## config.mk

```make
export PLATFORM = ihp-sg13g2
export DESIGN_NAME = midway8080_vram_cpu_port
export DESIGN_NICKNAME = d
export VERILOG_FILES = /design/src/rtl/midway8080_pkg.sv /design/src/rtl/midway8080_wr_fifo.sv /design/src/rtl/midway8080_vram_cpu_port.sv
export SDC_FILE = /design/constraint.sdc
export NUM_CORES = 1
export LEC_CHECK = 0
export ABC_AREA = 1
export BUFFER_PORTS_ARGS = -buffer_cell sg13g2_buf_2
export CAP_MARGIN = 20
export CORE_UTILIZATION = 51
export DETAILED_ROUTE_END_ITERATION = 12
export PLACE_DENSITY = 0.78
export SLEW_MARGIN = 0
export SYNTH_ARGS = -nofsm -noshare
export SYNTH_HDL_FRONTEND = slang
export SYNTH_SLANG_ARGS = --single-unit
export TNS_END_PERCENT = 5
```

## constraint.sdc

```tcl
create_clock -name clk -period 1 [get_ports clk]
set_clock_uncertainty 0.1 [all_clocks]
set_input_delay 0.1 -clock clk [delete_from_list [all_inputs] [get_ports clk]]
set_output_delay 0.1 -clock clk [all_outputs]
set_load 0.02 [all_outputs]
```

## src/rtl/midway8080_pkg.sv

```systemverilog
// Shared constants and FSM encoding for the Midway 8080 video RAM CPU port.
// No logic; no latency.
// No backpressure.
package midway8080_pkg;

    localparam logic [15:0] VRAM_BASE     = 16'h2400;
    localparam logic [15:0] VRAM_LAST     = 16'h3FFF;
    localparam int          VRAM_BYTES    = 7168;
    localparam int          VRAM_COLS     = 224;
    localparam int          BYTES_PER_COL = 32;

    typedef enum logic [2:0] {
        ST_IDLE     = 3'd0,
        ST_RD_ISSUE = 3'd1,
        ST_RD_DATA  = 3'd2,
        ST_RD_DONE  = 3'd3,
        ST_WR_DONE  = 3'd4
    } cpu_state_e;

endpackage

```

## src/rtl/midway8080_wr_fifo.sv

```systemverilog
// Synchronous write-buffer FIFO holding {ram address, data} entries.
// Latency: a pushed entry is visible at the head on the next cycle.
// Backpressure: full_o/empty_o; callers never push when full or pop when empty.
module midway8080_wr_fifo #(
    parameter int W     = 21,
    parameter int DEPTH = 4
) (
    input  logic                     clk,
    input  logic                     reset_n,
    input  logic                     push_i,
    input  logic [W-1:0]             wdata_i,
    input  logic                     pop_i,
    output logic [W-1:0]             rdata_o,
    output logic                     full_o,
    output logic                     empty_o,
    output logic [$clog2(DEPTH):0]   level_o
);

    localparam int AW = $clog2(DEPTH);
    localparam int LW = AW + 1;

    logic [W-1:0]  mem_q [DEPTH];
    logic [AW-1:0] wr_ptr_q;
    logic [AW-1:0] rd_ptr_q;
    logic [LW-1:0] cnt_q;
    logic          do_push;
    logic          do_pop;

    assign full_o  = (cnt_q == LW'(DEPTH));
    assign empty_o = (cnt_q == '0);
    assign level_o = cnt_q;
    assign rdata_o = mem_q[rd_ptr_q];
    assign do_push = push_i && !full_o;
    assign do_pop  = pop_i && !empty_o;

    always_ff @(posedge clk or negedge reset_n) begin
        if (!reset_n) begin
            wr_ptr_q <= '0;
            rd_ptr_q <= '0;
            cnt_q    <= '0;
        end else begin
            if (do_push) wr_ptr_q <= wr_ptr_q + 1'b1;
            if (do_pop)  rd_ptr_q <= rd_ptr_q + 1'b1;
            case ({do_push, do_pop})
                2'b10:   cnt_q <= cnt_q + 1'b1;
                2'b01:   cnt_q <= cnt_q - 1'b1;
                default: cnt_q <= cnt_q;
            endcase
        end
    end

    // Storage needs no reset: the pointers alone define what is valid.
    always_ff @(posedge clk) begin
        if (do_push) mem_q[wr_ptr_q] <= wdata_i;
    end

endmodule

```

## src/rtl/midway8080_vram_cpu_port.sv

```systemverilog
// CPU side of the shared video RAM: buffered writes, blocking reads, scanout first.
// Latency: writes complete same cycle (drain next cycle); in-range reads >=1 cycle.
// Backpressure: cpu_ready held low while the write FIFO is full or the RAM is busy.
module midway8080_vram_cpu_port #(
    parameter int          FIFO_DEPTH = 4,
    parameter logic [15:0] VRAM_BASE  = midway8080_pkg::VRAM_BASE,
    parameter logic [15:0] VRAM_LAST  = midway8080_pkg::VRAM_LAST,
    parameter int          RAM_AW     = 13
) (
    input  logic                          clk,
    input  logic                          reset_n,
    input  logic [15:0]                   cpu_addr,
    input  logic [7:0]                    cpu_wdata,
    input  logic                          cpu_wr,
    input  logic                          cpu_rd,
    output logic [7:0]                    cpu_rdata,
    output logic                          cpu_ready,
    output logic                          cpu_vram_hit,
    input  logic                          scan_req,
    input  logic [RAM_AW-1:0]             scan_addr,
    output logic [7:0]                    scan_data,
    output logic                          scan_valid,
    output logic [RAM_AW-1:0]             ram_addr,
    output logic [7:0]                    ram_wdata,
    output logic                          ram_we,
    input  logic [7:0]                    ram_rdata,
    output logic [$clog2(FIFO_DEPTH):0]   fifo_level
);

    import midway8080_pkg::*;

    localparam int EW = RAM_AW + 8;

    cpu_state_e        state_q;
    logic              miss_q;
    logic [7:0]        rdata_q;
    logic              scan_valid_q;
    logic [RAM_AW-1:0] offset;
    logic [EW-1:0]     head;
    logic              fifo_full;
    logic              fifo_empty;
    logic              fifo_push;
    logic              fifo_pop;
    logic              rd_issue;
    logic              wr_accept;

    assign cpu_vram_hit = (cpu_addr >= VRAM_BASE) && (cpu_addr <= VRAM_LAST);
    assign offset       = RAM_AW'(cpu_addr - VRAM_BASE);

    // Out-of-range writes complete immediately and never reach the FIFO.
    assign wr_accept = (state_q == ST_IDLE) && cpu_wr && (!cpu_vram_hit || !fifo_full);
    assign fifo_push = wr_accept && cpu_vram_hit;
    assign fifo_pop  = !scan_req && !fifo_empty;
    assign rd_issue  = (state_q == ST_RD_ISSUE) && !scan_req && fifo_empty;

    midway8080_wr_fifo #(
        .W     (EW),
        .DEPTH (FIFO_DEPTH)
    ) u_wr_fifo (
        .clk     (clk),
        .reset_n (reset_n),
        .push_i  (fifo_push),
        .wdata_i ({offset, cpu_wdata}),
        .pop_i   (fifo_pop),
        .rdata_o (head),
        .full_o  (fifo_full),
        .empty_o (fifo_empty),
        .level_o (fifo_level)
    );

    assign ram_addr  = scan_req    ? scan_addr :
                       !fifo_empty ? head[EW-1:8] :
                       rd_issue    ? offset : '0;
    assign ram_wdata = fifo_pop ? head[7:0] : 8'h00;
    assign ram_we    = fifo_pop;

    assign scan_valid = scan_valid_q;
    assign scan_data  = scan_valid_q ? ram_rdata : 8'h00;

    assign cpu_rdata = (state_q == ST_RD_DATA) ? (miss_q ? 8'h00 : ram_rdata) : rdata_q;
    assign cpu_ready = wr_accept || (state_q == ST_RD_DATA);

    always_ff @(posedge clk or negedge reset_n) begin
        if (!reset_n) begin
            scan_valid_q <= 1'b0;
        end else begin
            scan_valid_q <= scan_req;
        end
    end

    // Each request level gets exactly one completion; the DONE states wait for it to drop.
    always_ff @(posedge clk or negedge reset_n) begin
        if (!reset_n) begin
            state_q <= ST_IDLE;
            miss_q  <= 1'b0;
            rdata_q <= 8'h00;
        end else begin
            case (state_q)
                ST_IDLE: begin
                    if (cpu_wr) begin
                        if (wr_accept) state_q <= ST_WR_DONE;
                    end else if (cpu_rd) begin
                        miss_q  <= !cpu_vram_hit;
                        state_q <= cpu_vram_hit ? ST_RD_ISSUE : ST_RD_DATA;
                    end
                end
                ST_RD_ISSUE: if (rd_issue) state_q <= ST_RD_DATA;
                ST_RD_DATA: begin
                    rdata_q <= cpu_rdata;
                    state_q <= ST_RD_DONE;
                end
                ST_RD_DONE:  if (!cpu_rd) state_q <= ST_IDLE;
                ST_WR_DONE:  if (!cpu_wr) state_q <= ST_IDLE;
                default:     state_q <= ST_IDLE;
            endcase
        end
    end

endmodule

```

## ihp-sg13g2_excerpts/config.mk

```make
# From ihp-sg13g2/config.mk (excerpt)
# A value set with ?= is a default, which the design's own settings replace.
export DONT_USE_CELLS += \
sg13g2_lgcp_1 \
sg13g2_sighold \
sg13g2_slgcp_1 \
sg13g2_dfrbp_2
export MIN_ROUTING_LAYER    ?= Metal2
export MAX_ROUTING_LAYER    ?= Metal5
```

## ihp-sg13g2_excerpts/tech.lef

```lef
# From ihp-sg13g2/lef/sg13g2_tech.lef (excerpt)
LAYER Metal2
  TYPE ROUTING ;
  DIRECTION VERTICAL ;
  PITCH 0.48 ;
  WIDTH 0.20 ;
END Metal2
LAYER Metal3
  TYPE ROUTING ;
  DIRECTION HORIZONTAL ;
  PITCH 0.42 ;
  WIDTH 0.20 ;
END Metal3
LAYER Metal4
  TYPE ROUTING ;
  DIRECTION VERTICAL ;
  PITCH 0.48 ;
  WIDTH 0.20 ;
END Metal4
LAYER Metal5
  TYPE ROUTING ;
  DIRECTION HORIZONTAL ;
  PITCH 0.42 ;
  WIDTH 0.20 ;
END Metal5
# From ihp-sg13g2/lef/sg13g2_stdcell.lef (excerpt)
SITE CoreSite
  CLASS CORE ;
  SIZE 0.48 BY 3.78 ;
END CoreSite
```

## ihp-sg13g2_excerpts/setRC.tcl

```tcl
# From ihp-sg13g2/setRC.tcl (excerpt)
# kohm/um and pF/um, for estimates until the routed wires are extracted.
set_layer_rc -layer Metal2 -resistance 2.53519E-03 -capacitance 1.69121E-04
set_layer_rc -layer Metal3 -resistance 1.54329E-03 -capacitance 1.82832E-04
set_layer_rc -layer Metal4 -resistance 6.31424E-04 -capacitance 1.66454E-04
set_layer_rc -layer Metal5 -resistance 6.84051E-04 -capacitance 8.57431E-05
set_wire_rc -signal -resistance 2.07259E-03 -capacitance 1.73072E-04
set_wire_rc -clock -resistance 2.48603E-03 -capacitance 1.44812E-04
```

## ihp-sg13g2_excerpts/cells.lib

```liberty
/* An excerpt, not the whole library; the values are those that the flow read. Cells: for some kinds
   of gate, the type with the most total area after synthesis of run 1. Some cells of the worst
   setup path after layout of run 1 are included. Some of that path's arcs have their delay table,
   in full. Other cells, attributes and tables are omitted. */
/* ihp-sg13g2/lib/sg13g2_stdcell_typ_1p20V_25C.lib */
library (sg13g2_stdcell_typ_1p20V_25C) {
  delay_model : table_lookup;
  capacitive_load_unit (1,pf);
  leakage_power_unit : "1pW";
  time_unit : "1ns";
  voltage_unit : "1V";
  input_threshold_pct_fall : 50;
  input_threshold_pct_rise : 50;
  nom_temperature : 25;
  nom_voltage : 1.2;
  output_threshold_pct_fall : 50;
  output_threshold_pct_rise : 50;
  slew_lower_threshold_pct_fall : 20;
  slew_lower_threshold_pct_rise : 20;
  slew_upper_threshold_pct_fall : 80;
  slew_upper_threshold_pct_rise : 80;
  operating_conditions (sg13g2_stdcell_typ_1p20V_25C) {
    process : 1;
    temperature : 25;
    voltage : 1.2;
  }
  lu_table_template (TIMING_DELAY_7x7ds1) {
    variable_1 : input_net_transition;
    variable_2 : total_output_net_capacitance;
  }
  cell (sg13g2_buf_16) {
    area : 45.36;
    pin (X) {
      direction : "output";
      function : "A";
      timing () {
        related_pin : "A";
        timing_sense : positive_unate;
        timing_type : combinational;
        cell_rise (TIMING_DELAY_7x7ds1) {
          index_1 ("0.0186, 0.0966, 0.174, 0.3294, 0.6408, 1.263, 2.5074");
          index_2 ("0.001, 0.3744, 0.624, 1.0368, 1.728, 2.88, 4.8");
          values ( \
            "0.0559696, 0.129942, 0.174003, 0.246122, 0.366899, 0.567565, 0.901839", \
            "0.09361, 0.168776, 0.212744, 0.284899, 0.405533, 0.606663, 0.940961", \
            "0.118026, 0.195208, 0.238981, 0.311206, 0.431669, 0.632459, 0.966917", \
            "0.153532, 0.234971, 0.278392, 0.350112, 0.470125, 0.670778, 1.00496", \
            "0.20233, 0.294003, 0.336776, 0.408536, 0.527923, 0.72739, 1.06152", \
            "0.267844, 0.375442, 0.419163, 0.490642, 0.60992, 0.808407, 1.14129", \
            "0.357741, 0.487835, 0.534002, 0.609052, 0.728364, 0.926306, 1.25873" \
          );
        }
      }
    }
    pin (A) {
      direction : "input";
      capacitance : 0.0170499;
    }
  }
  cell (sg13g2_dfrbpq_1) {
    area : 48.9888;
    cell_leakage_power : 510.516;
    pin (Q) {
      direction : "output";
      function : "IQ";
    }
    pin (CLK) {
      direction : "input";
      capacitance : 0.00276968;
    }
    pin (D) {
      direction : "input";
      capacitance : 0.00141962;
    }
    pin (RESET_B) {
      direction : "input";
      capacitance : 0.00508666;
    }
    ff (IQ,IQN) {
      clear : "RESET_B'";
      clocked_on : "CLK";
      next_state : "D";
    }
  }
  cell (sg13g2_dfrbpq_2) {
    area : 50.8032;
    pin (Q) {
      direction : "output";
      function : "IQ";
      timing () {
        related_pin : "CLK";
        timing_sense : non_unate;
        timing_type : rising_edge;
        cell_fall (TIMING_DELAY_7x7ds1) {
          index_1 ("0.0186, 0.0966, 0.174, 0.3294, 0.6408, 1.263, 2.5074");
          index_2 ("0.001, 0.0468, 0.078, 0.1296, 0.216, 0.36, 0.6");
          values ( \
            "0.166796, 0.229169, 0.264228, 0.321604, 0.417295, 0.576601, 0.841756", \
            "0.204373, 0.266674, 0.301771, 0.359087, 0.454836, 0.614001, 0.879566", \
            "0.229688, 0.291984, 0.327085, 0.384473, 0.480137, 0.639458, 0.904642", \
            "0.266348, 0.328652, 0.363775, 0.42114, 0.516847, 0.676008, 0.941281", \
            "0.317347, 0.379652, 0.414753, 0.472102, 0.567793, 0.727, 0.992259", \
            "0.386113, 0.448498, 0.483598, 0.540978, 0.636648, 0.795895, 1.06114", \
            "0.47277, 0.535037, 0.570129, 0.627507, 0.723248, 0.882508, 1.14765" \
          );
        }
      }
    }
    pin (CLK) {
      direction : "input";
      capacitance : 0.00277906;
    }
    pin (D) {
      direction : "input";
      capacitance : 0.00142328;
    }
    pin (RESET_B) {
      direction : "input";
      capacitance : 0.00513072;
    }
    ff (IQ,IQN) {
      clear : "RESET_B'";
      clocked_on : "CLK";
      next_state : "D";
    }
  }
  cell (sg13g2_inv_1) {
    area : 5.4432;
    cell_leakage_power : 63.0032;
    pin (Y) {
      direction : "output";
      function : "!(A)";
    }
    pin (A) {
      direction : "input";
      capacitance : 0.00286745;
    }
  }
  cell (sg13g2_nand2_1) {
    area : 7.2576;
    cell_leakage_power : 81.2456;
    pin (Y) {
      direction : "output";
      function : "!(A*B)";
    }
    pin (A) {
      direction : "input";
      capacitance : 0.00288593;
    }
    pin (B) {
      direction : "input";
      capacitance : 0.00297812;
    }
  }
  cell (sg13g2_nand3_1) {
    area : 9.072;
    pin (Y) {
      direction : "output";
      function : "!(A*B*C)";
      timing () {
        related_pin : "A";
        timing_sense : negative_unate;
        timing_type : combinational;
        cell_rise (TIMING_DELAY_7x7ds1) {
          index_1 ("0.0186, 0.0966, 0.174, 0.3294, 0.6408, 1.263, 2.5074");
          index_2 ("0.001, 0.0234, 0.039, 0.0648, 0.108, 0.18, 0.3");
          values ( \
            "0.0256186, 0.0893872, 0.132626, 0.204086, 0.323584, 0.523091, 0.854981", \
            "0.0492942, 0.132368, 0.176997, 0.248766, 0.368561, 0.568178, 0.900278", \
            "0.0610425, 0.166523, 0.216295, 0.290763, 0.410918, 0.610094, 0.942383", \
            "0.0764684, 0.219743, 0.282208, 0.3685, 0.496372, 0.6983, 1.03041", \
            "0.093772, 0.296743, 0.380926, 0.493789, 0.64748, 0.868578, 1.20932", \
            "0.109851, 0.394886, 0.516224, 0.669968, 0.874703, 1.14801, 1.53438", \
            "0.116703, 0.512206, 0.685813, 0.909425, 1.19502, 1.56868, 2.06045" \
          );
        }
      }
    }
    pin (A) {
      direction : "input";
      capacitance : 0.00287977;
    }
    pin (B) {
      direction : "input";
      capacitance : 0.00300949;
    }
    pin (C) {
      direction : "input";
      capacitance : 0.00297917;
    }
  }
  cell (sg13g2_o21ai_1) {
    area : 9.072;
    cell_leakage_power : 126.64;
    pin (Y) {
      direction : "output";
      function : "!((A1+A2)*B1)";
    }
    pin (A1) {
      direction : "input";
      capacitance : 0.00337155;
    }
    pin (A2) {
      direction : "input";
      capacitance : 0.0033406;
    }
    pin (B1) {
      direction : "input";
      capacitance : 0.00320963;
    }
  }
}
```

---- Use of the excerpt's cells after synthesis of run 1 ----
instances and area
  library cell      count  total area (um2)
  dfrbpq_1          104    5094.8
  o21ai_1           140    1270.1
  nand2_1           138    1001.5
  inv_1             84     457.2
  nand3_1           50     453.6
  other types (19)  143    1578.5
  all cells         659    9855.8

---- Cell delays on the worst setup path of the routed design of run 1 ----
Loads are pin plus wire capacitance. Wire resistance can move a delay away from a plain table lookup.
start of the path
  path type ............................... register to output
  clock arrival at the launching flip-flop .. 0.2948 ns
arcs
  library cell  pins      edge in and out  input wire delay (ns)  input slew (ns)  load (pF)  cell delay (ns)  arrival at the output (ns)
  dfrbpq_2      CLK to Q  rise to fall     0.0000                 0.0305           0.0117     0.1871           0.4819
  nor2_2        A to Y    fall to rise     0.0001                 0.0314           0.0165     0.0903           0.5723
  nand3b_1      B to Y    rise to fall     0.0001                 0.0845           0.0084     0.1247           0.6971
  nand2b_1      A_N to Y  fall to fall     0.0001                 0.0972           0.0102     0.1346           0.8318
  inv_2         A to Y    fall to rise     0.0001                 0.0793           0.0095     0.0464           0.8783
  buf_8         A to X    rise to rise     0.0000                 0.0364           0.0553     0.0846           0.9630
  buf_16        A to X    rise to rise     0.0032                 0.0404           0.0676     0.0792           1.0454
  nand2_2       A to Y    rise to fall     0.0009                 0.0306           0.0053     0.0407           1.0871
  nand3_1       A to Y    fall to rise     0.0001                 0.0300           0.0054     0.0422           1.1293
  buf_2         A to X    rise to rise     0.0001                 0.0487           0.0264     0.1092           1.2386
at the end point
  arrival ................................. 1.2393 ns
  data required time ...................... 0.8000 ns
  path slack .............................. -0.4393 ns

==> results of run 1 <==
-- how the worst max path moves through the flow --
stage                         startpoint                      to  slack [ns]
floorplan           u_wr_fifo.level_o[0]  u_wr_fifo.mem_q[1][19]       -0.12
global placement            cpu_addr[13]  u_wr_fifo.mem_q[1][10]       -0.29
detailed placement          cpu_addr[14]   u_wr_fifo.mem_q[1][8]       -0.34
CTS                           state_q[0]             ram_addr[2]       -0.41
global route        u_wr_fifo.level_o[1]             ram_addr[1]       -0.54
finish              u_wr_fifo.level_o[1]             ram_addr[0]       -0.44
-- Yosys cell counts (all sizes together) --
master	instances	share of area [%]
and2	1	0.092
nand3b	2	0.26
buf	45	6.5
nand2	140	10
dfrbpq	104	52
a221oi	1	0.15
inv	86	4.8
a22oi	1	0.11
nand2b	20	1.8
xnor2	5	0.74
xor2	2	0.29
a21oi	44	4.1
nor2	12	1.0
tiehi	1	0.074
o21ai	140	13
nor3	5	0.53
nand3	50	4.6
-- stage by stage --
| step | power (W) | setup TNS, ns | instance area [um^2] | hold slack [ns] |
|---|---|---|---|---|
| 3_3_place_gp | 0.01237 | -23.32 | 12050 | 0.1742 |
| 2_1_floorplan | 0.01070 | -11.29 | 10480 | 0.03223 |
| 3_5_place_dp | 0.01260 | -27.75 | 12050 | 0.1754 |
| 4_1_cts | 0.01690 | -32.03 | 13570 | -0.09534 |
| 5_1_grt | 0.01790 | -44.66 | 13700 | -0.08721 |
| 6_report | 0.01707 | -33.22 | 13700 | -0.08658 |
-- logic make-up after synthesis --
group	after synthesis	share of synthesized area, %
other cells	1	0.07364
compound gates	186	17.19
xor+xnor	7	1.031
simple gates	230	18.74
flops	104	51.69
buf+inv	131	11.27
-- per-layer routing --
metal / GRT usage, % / part of all wire, % / wire length (um)
Metal2: 26.40 / 56 / 12010
Metal3: 13.53 / 40 / 8597
Metal4: 0.2537 / 4.1 / 872
Metal5: 0 / 0 / 0
-- final cells by class --
class                      count  area, um^2  share of cell area, %
multi-input combinational    423        3756                  27.41
sequential                   104        5111                  37.31
tie                           84       609.6                  4.450
clock inverter                 8       43.55                 0.3178
inverter                      86       499.0                  3.642
timing repair buffer         246        2881                  21.03
clock buffer                  24       800.2                  5.840
-- flip-flops by register name, indices dropped and copies added, names as in the netlist --
| signal | cells |
|---|---|
| u_wr_fifo.mem_q | 84 |
| rdata_q | 8 |
| state_q | 3 |
| u_wr_fifo.level_o | 3 |
| u_wr_fifo.rd_ptr_q | 2 |
| u_wr_fifo.wr_ptr_q | 2 |
| miss_q | 1 |
| scan_valid | 1 |
-- timing repair --
item                                    4_1_cts  5_1_grt
setup buffers                                 5        4
pin swaps                                    14        6
endpoints found under the setup margin      140      141
endpoints found under the hold margin        86       11
hold buffers                                 21        2
gates resized for setup                      63       15
-- placed cells by master (no fill, tap or decap), drive strengths merged --
master	netlist	routed
buf	45	247
o21ai	140	140
nand2	140	140
dfrbpq	104	104
inv	86	94
tiehi	1	84
nand3	50	50
a21oi	44	44
dlygate4sd3	0	23
nand2b	20	20
nor2	12	12
xnor2	5	5
nor3	5	5
xor2	2	2
nand3b	2	2
a221oi	1	1
a22oi	1	1
and2	1	1
-- where the power goes --
part	total, W	switching, W	internal (W)
registers	0.00815	0.000535	0.00762
clock network	0.00376	0.00127	0.00250
logic	0.00515	0.00279	0.00236
total	0.0171	0.00459	0.0125
-- critical path: stages, from the launching register on --
cell and delay (ns):
dfrbpq_2 0.19, nor2_2 0.09, nand3b_1 0.12, nand2b_1 0.13, inv_2 0.05, buf_8 0.08, buf_16 0.08, nand2_2 0.04
nand3_1 0.04, buf_2 0.11
==> summary.md, run 1 <==
| Metric | Value |
|---|---|
| Outcome | `finished with violations` |
| Failing checks | `hold timing, fanout limit, setup timing` |
| TritonCTS buffer count | `17` |
| WHS Path Cells | `3` |
| Initial Utilization | `a little over half` |
| Die Area | `30280 um^2` |
| Setup-failing EPs final | `~130` |
| DRC | `0` |
| Die Span Y | `174.0 um` |
| Synth Register Bits | `104` |
| Setup CP Type | `reg -> out` |
| Slew HR | `91.95%` |
| Peak supply drop | `20.62 mV` |
| CP required | `~0.80 ns` |
| Min-Delay Startpoint | `ram_rdata[4]` |
| Wire length per cell | `between 20 and 25 um` |
| Fraction of layout cells with a size suffix above 1 | `roughly a quarter` |
| CTS Sinks | `about 100` |
| Total GRT Usage | `between 9 and 10%` |
| Final Instance Count excl. Fillers | `about 980` |
| Leakage | `~440 nW` |
| Vias per cell | `around 5.4` |
| Vias in the first global route | `about 5300` |
| Final ANT Viol Nets | `0` |
| Via count | `5233` |
| Post-Place Worst Slack | `-0.3371 ns` |
| Gate Count Post-Synth | `659` |
| Worst-Margin Slew | `roughly 0.20 ns` |
| Clock buffer depth | `2` |
| Final HPWL from detailed placement | `roughly 16 mm` |
| F_max | `roughly 700 MHz` |
| R2R Setup Slk | `-0.39 ns` |
| Critical path capture point type | `primary output` |
| Slew Limit Fails | `0` |
| Critical Path Start Type | `flop` |
| PwrDens | `around 1200 nW/um^2` |
| Final Cycle Share | `143.9%` |
| CTS tree | `built` |
| YS warnings | `1` |
| # IOs | `94` |
| Crit Path Max Fanout | `8` |
| Max-fanout violation count | `1` |
| Fin crit period | `~1.4 ns` |
| HP Class | `in -> reg` |
| Mapped Avg Cell Area | `roughly 15 um^2` |
| Drt pass-1 iters | `4` |
| CTS HTree Levels | `4` |
| Syn-to-layout area delta | `39.01%` |
| Mapped cell area | `approximately 10000 um^2` |
| Max-Cap Viols | `0` |
| Data arrival, critical path | `about 1.2 ns` |
| First-pass GRT wire length | `around 34 mm` |
| Clk Tree Root Cell | `buf_8` |
| Distinct cells, synth | `24` |
| Final-report hold violation count | `7` |
| 1st-iter DRT viols | `323` |
| RR Startpoint | `u_wr_fifo.level_o[1]` |
| Placer Congestion | `0.5553` |
| WHS | `-0.08658 ns` |
| RSZ-0062 raised after global routing | `yes` |
| Layout Utilization | `72.58%` |
| GRT overflow | `0` |
| WHS Endpoint | `rdata_q[4]` |
| Initial antenna violation count | `0` |
| Std cell rows | `36` |
| Pin count of the biggest net entering global routing | `17` |
| PortBufs | `93` |
| ANT cells | `0` |
| Setup WS post-layout | `-0.4393 ns` |
| Taps Inserted | `0` |
| Fillers | `around 800` |
| Placed Cells | `about 910` |
| Post-Route WL | `about 21 mm` |
| Die Span X | `approximately 170 um` |
| Reg2Reg Depth | `9` |
| Core area | `about 19000 um^2` |
| Sequential area share after synthesis | `between 50% and 60%` |
| Clk pin slew, worst setup/hold paths | `roughly 0.03 ns` |
| Layout Nets | `between 1000 and 1500` |
| FF-to-FF End | `u_wr_fifo.mem_q[1][8]` |
| Clk Latency, worst-skew pair | `around 0.3 ns` |
Note: power is estimated with default switching activity, not from simulation.
==> inputs of run 2 (changes only) <==
--- a/config.mk
+++ b/config.mk
@@ -11,6 +11,7 @@
 export CORE_UTILIZATION = 51
 export DETAILED_ROUTE_END_ITERATION = 12
 export PLACE_DENSITY = 0.78
+export REMOVE_ABC_BUFFERS = 1
 export SLEW_MARGIN = 0
 export SYNTH_ARGS = -nofsm -noshare
 export SYNTH_HDL_FRONTEND = slang
==> run 2 against run 1 <==
The run still ends with hold timing, fanout limit, setup timing unresolved. Sequential power fell by 0.7%. Utilization fell by 1.3 points. First-iteration DRC count fell by 11%. Sequential share of layout area rose by 0.65 points.
==> summary.md, run 2 (same netlist as run 1, synthesis figures left out) <==
| Metric | Value |
|---|---|
| Outcome | `finished with violations` |
| Failing checks | `hold timing, fanout limit, setup timing` |
| Commonest non-fill, non-tap cells in the layout | `o21ai_1, nand2_1, buf_2` |
| Largest regs | `u_wr_fifo.mem_q: 84 flops, rdata_q: 8 flops` |
| DRC | `0` |
| Max-Cap Viols | `0` |
| Syn-to-layout area delta | `36.49%` |
| Std cell rows | `36` |
| Worst-Margin Slew | `about 0.22 ns` |
| Drt pass-1 iters | `4` |
| Most Crowded Layer GR | `Metal2` |
| Peak supply drop | `about 20 mV` |
| Leakage | `~440 nW` |
| PortBufs | `93` |
| Crit Path Max Fanout | `7` |
| Core area | `between 15000 and 20000 um^2` |
| Final Cycle Share | `141.7%` |
| # IOs | `94` |
| GRT Metal3 Usage | `around 14%` |
| Fraction of layout cells with a size suffix above 1 | `a little under a quarter` |
| GRT Metal4 Usage | `less than 1%` |
| Fillers | `882` |
| Max FFs per register | `84` |
| Footprint of the multi-input gates | `between 3000 and 4000 um^2` |
| Pin count of the biggest net entering global routing | `17` |
| Largest stage delay, worst path | `approximately 0.18 ns` |
| Final ANT Viol Nets | `0` |
| GRT overflow | `0` |
| RSZ-0062 raised after global routing | `yes` |
| Sequential cell area | `between 5000 and 6000 um^2` |
| Combinational share of power | `around 30%` |
| First-pass GRT wire length | `around 32 mm` |
| Clock buffer depth | `2` |
| Critical path capture point type | `primary output` |
| CTS Hold Bufs | `21` |
| Vias per cell | `about 5.4` |
| WHS | `-0.03349 ns` |
| Critical Path Start Type | `flop` |
| Placed Cells | `a little over 900` |
| Initial antenna violation count | `0` |
| Switching portion of total power | `approximately a quarter` |
| CP cell instances | `nor2_2 > nand3b_1 > nand2b_1 > inv_2 > buf_8 > a22oi_1 > nand2b_1 > buf_2` |
| Setup-failing EPs final | `between 100 and 150` |
| TritonCTS buffer count | `17` |
| Total GRT Usage | `between 9 and 10%` |
| Worst path slowest cell | `dfrbpq_2` |
| Slew HR | `91.32%` |
| CTS HTree Levels | `4` |
| Internal power | `~0.012 W` |
| CP most frequent cell | `nand2b_1` |
| Commonest non-fill, non-tap cell in the layout | `o21ai_1` |
| Layout Nets | `~1000` |
| Fin crit period | `~1.4 ns` |
| Clock power share | `~22%` |
| CP required | `about 0.8 ns` |
| Setup WS post-layout | `-0.4169 ns` |
| Vias in the first global route | `~5200` |
| Clk Latency, worst-skew pair | `0.30 ns` |
| Max-fanout violation count | `1` |
| Post-Route WL | `between 20 and 25 mm` |
| Register share of total power | `slightly below 50%` |
| Slew Limit Fails | `0` |
| Wire length per cell | `between 20 and 25 um` |
| CTS tree | `built` |
| PwrDens | `between 1000 and 1500 nW/um^2` |
| Final-report hold violation count | `5` |
| Metal2 usage | `a little under a quarter` |
| Placer Congestion | `0.5639` |
| CTS Sinks | `roughly 100` |
| 1st-iter DRT viols | `288` |
| Die Span X | `approximately 170 um` |
| Clk Tree Root Cell | `buf_8` |
| Via count | `around 5200` |
| Data arrival, critical path | `around 1.2 ns` |
| ANT cells | `0` |
| Setup CP Type | `reg -> out` |
| HP Class | `in -> reg` |
| Final HPWL from detailed placement | `about 16 mm` |
| Initial Utilization | `a little over half` |
| Net load switching power | `~0.0044 W` |
| Die Span Y | `about 170 um` |
| Power, Total | `0.01663 W` |
| Die Area | `around 30000 um^2` |
| F_max | `705.8 MHz` |
| Clk pin slew, worst setup/hold paths | `0.03 ns` |
| Final Instance Count excl. Fillers | `roughly 970` |
| Taps Inserted | `0` |
| Register with the most flip-flops | `u_wr_fifo.mem_q` |
-- run 2: critical path: cells and delay by family, from the launching register on --
kind            cells  cell delay [ns]
flops               1             0.18
compound gates      1             0.05
simple gates        4             0.41
buf+inv             3             0.26
-- run 2: worst paths after layout --
check | end | depth (start not counted) | from | slack, ns
worst max-delay path | ram_addr[11] | 8 | u_wr_fifo.level_o[1] | -0.42
worst min-delay path | rdata_q[6] | 4 | ram_rdata[6] | -0.03
worst max register to register | u_wr_fifo.mem_q[1][0] | 10 | state_q[0] | -0.36
worst min register to register | u_wr_fifo.mem_q[2][12] | 2 | u_wr_fifo.mem_q[2][12] | 0.19
max in group asynchronous | u_wr_fifo.rd_ptr_q[0] | 3 | reset_n | 0.29
min in group asynchronous | state_q[1] | 2 | reset_n | 0.31
-- run 2: power by group through the flow --
stage,logic [W],clock network [W],registers [W]
final,0.00493,0.00360,0.00809
after CTS,0.00473,0.00365,0.00808
after global routing,0.00544,0.00381,0.00818
after global placement,0.00429,0,0.00806
after floorplan,0.00234,0,0.00816
after detailed placement,0.00446,0,0.00809
-- run 2: layout make-up --
cell class / instances / area share [%]
flip-flops and latches: 104 / 37.96
multi-input cells: 423 / 27.60
repair buffers: 247 / 20.34
clock buffers: 17 / 5.571
tie cells: 84 / 4.532
inverters: 86 / 3.682
clock inverters: 8 / 0.3237
-- run 2: through the flow --
step	hold WS (ns)	TNS, ns	utilization, %	instance area, um^2	setup slack [ns]
after CTS	-0.04744	-31.83	70.56	13320	-0.4232
after floorplan	0.03223	-101.98	-	9820	-0.9621
final	-0.03349	-38.74	71.26	13450	-0.4169
after detailed placement	0.1794	-30.70	63.46	11980	-0.3468
after global placement	0.1760	-20.51	63.46	11980	-0.2233
after global routing	-0.03692	-51.71	71.26	13450	-0.4865
-- run 2: layer usage --
| layer | share of wire, % | routed length [um] | up-vias |
|---|---|---|---|
| Metal1 | - | - | 2746 |
| Metal2 | 52 | 10840 | 2288 |
| Metal3 | 43 | 8873 | 163 |
| Metal4 | 4.6 | 951 | 0 |
| Metal5 | 0 | 0 | - |
-- run 2: repair_timing --
item,in CTS,in global routing
setup buffers,5,6
setup endpoints to repair,138,138
hold endpoints to repair,87,5
gates resized for setup,36,20
pin swaps,8,15
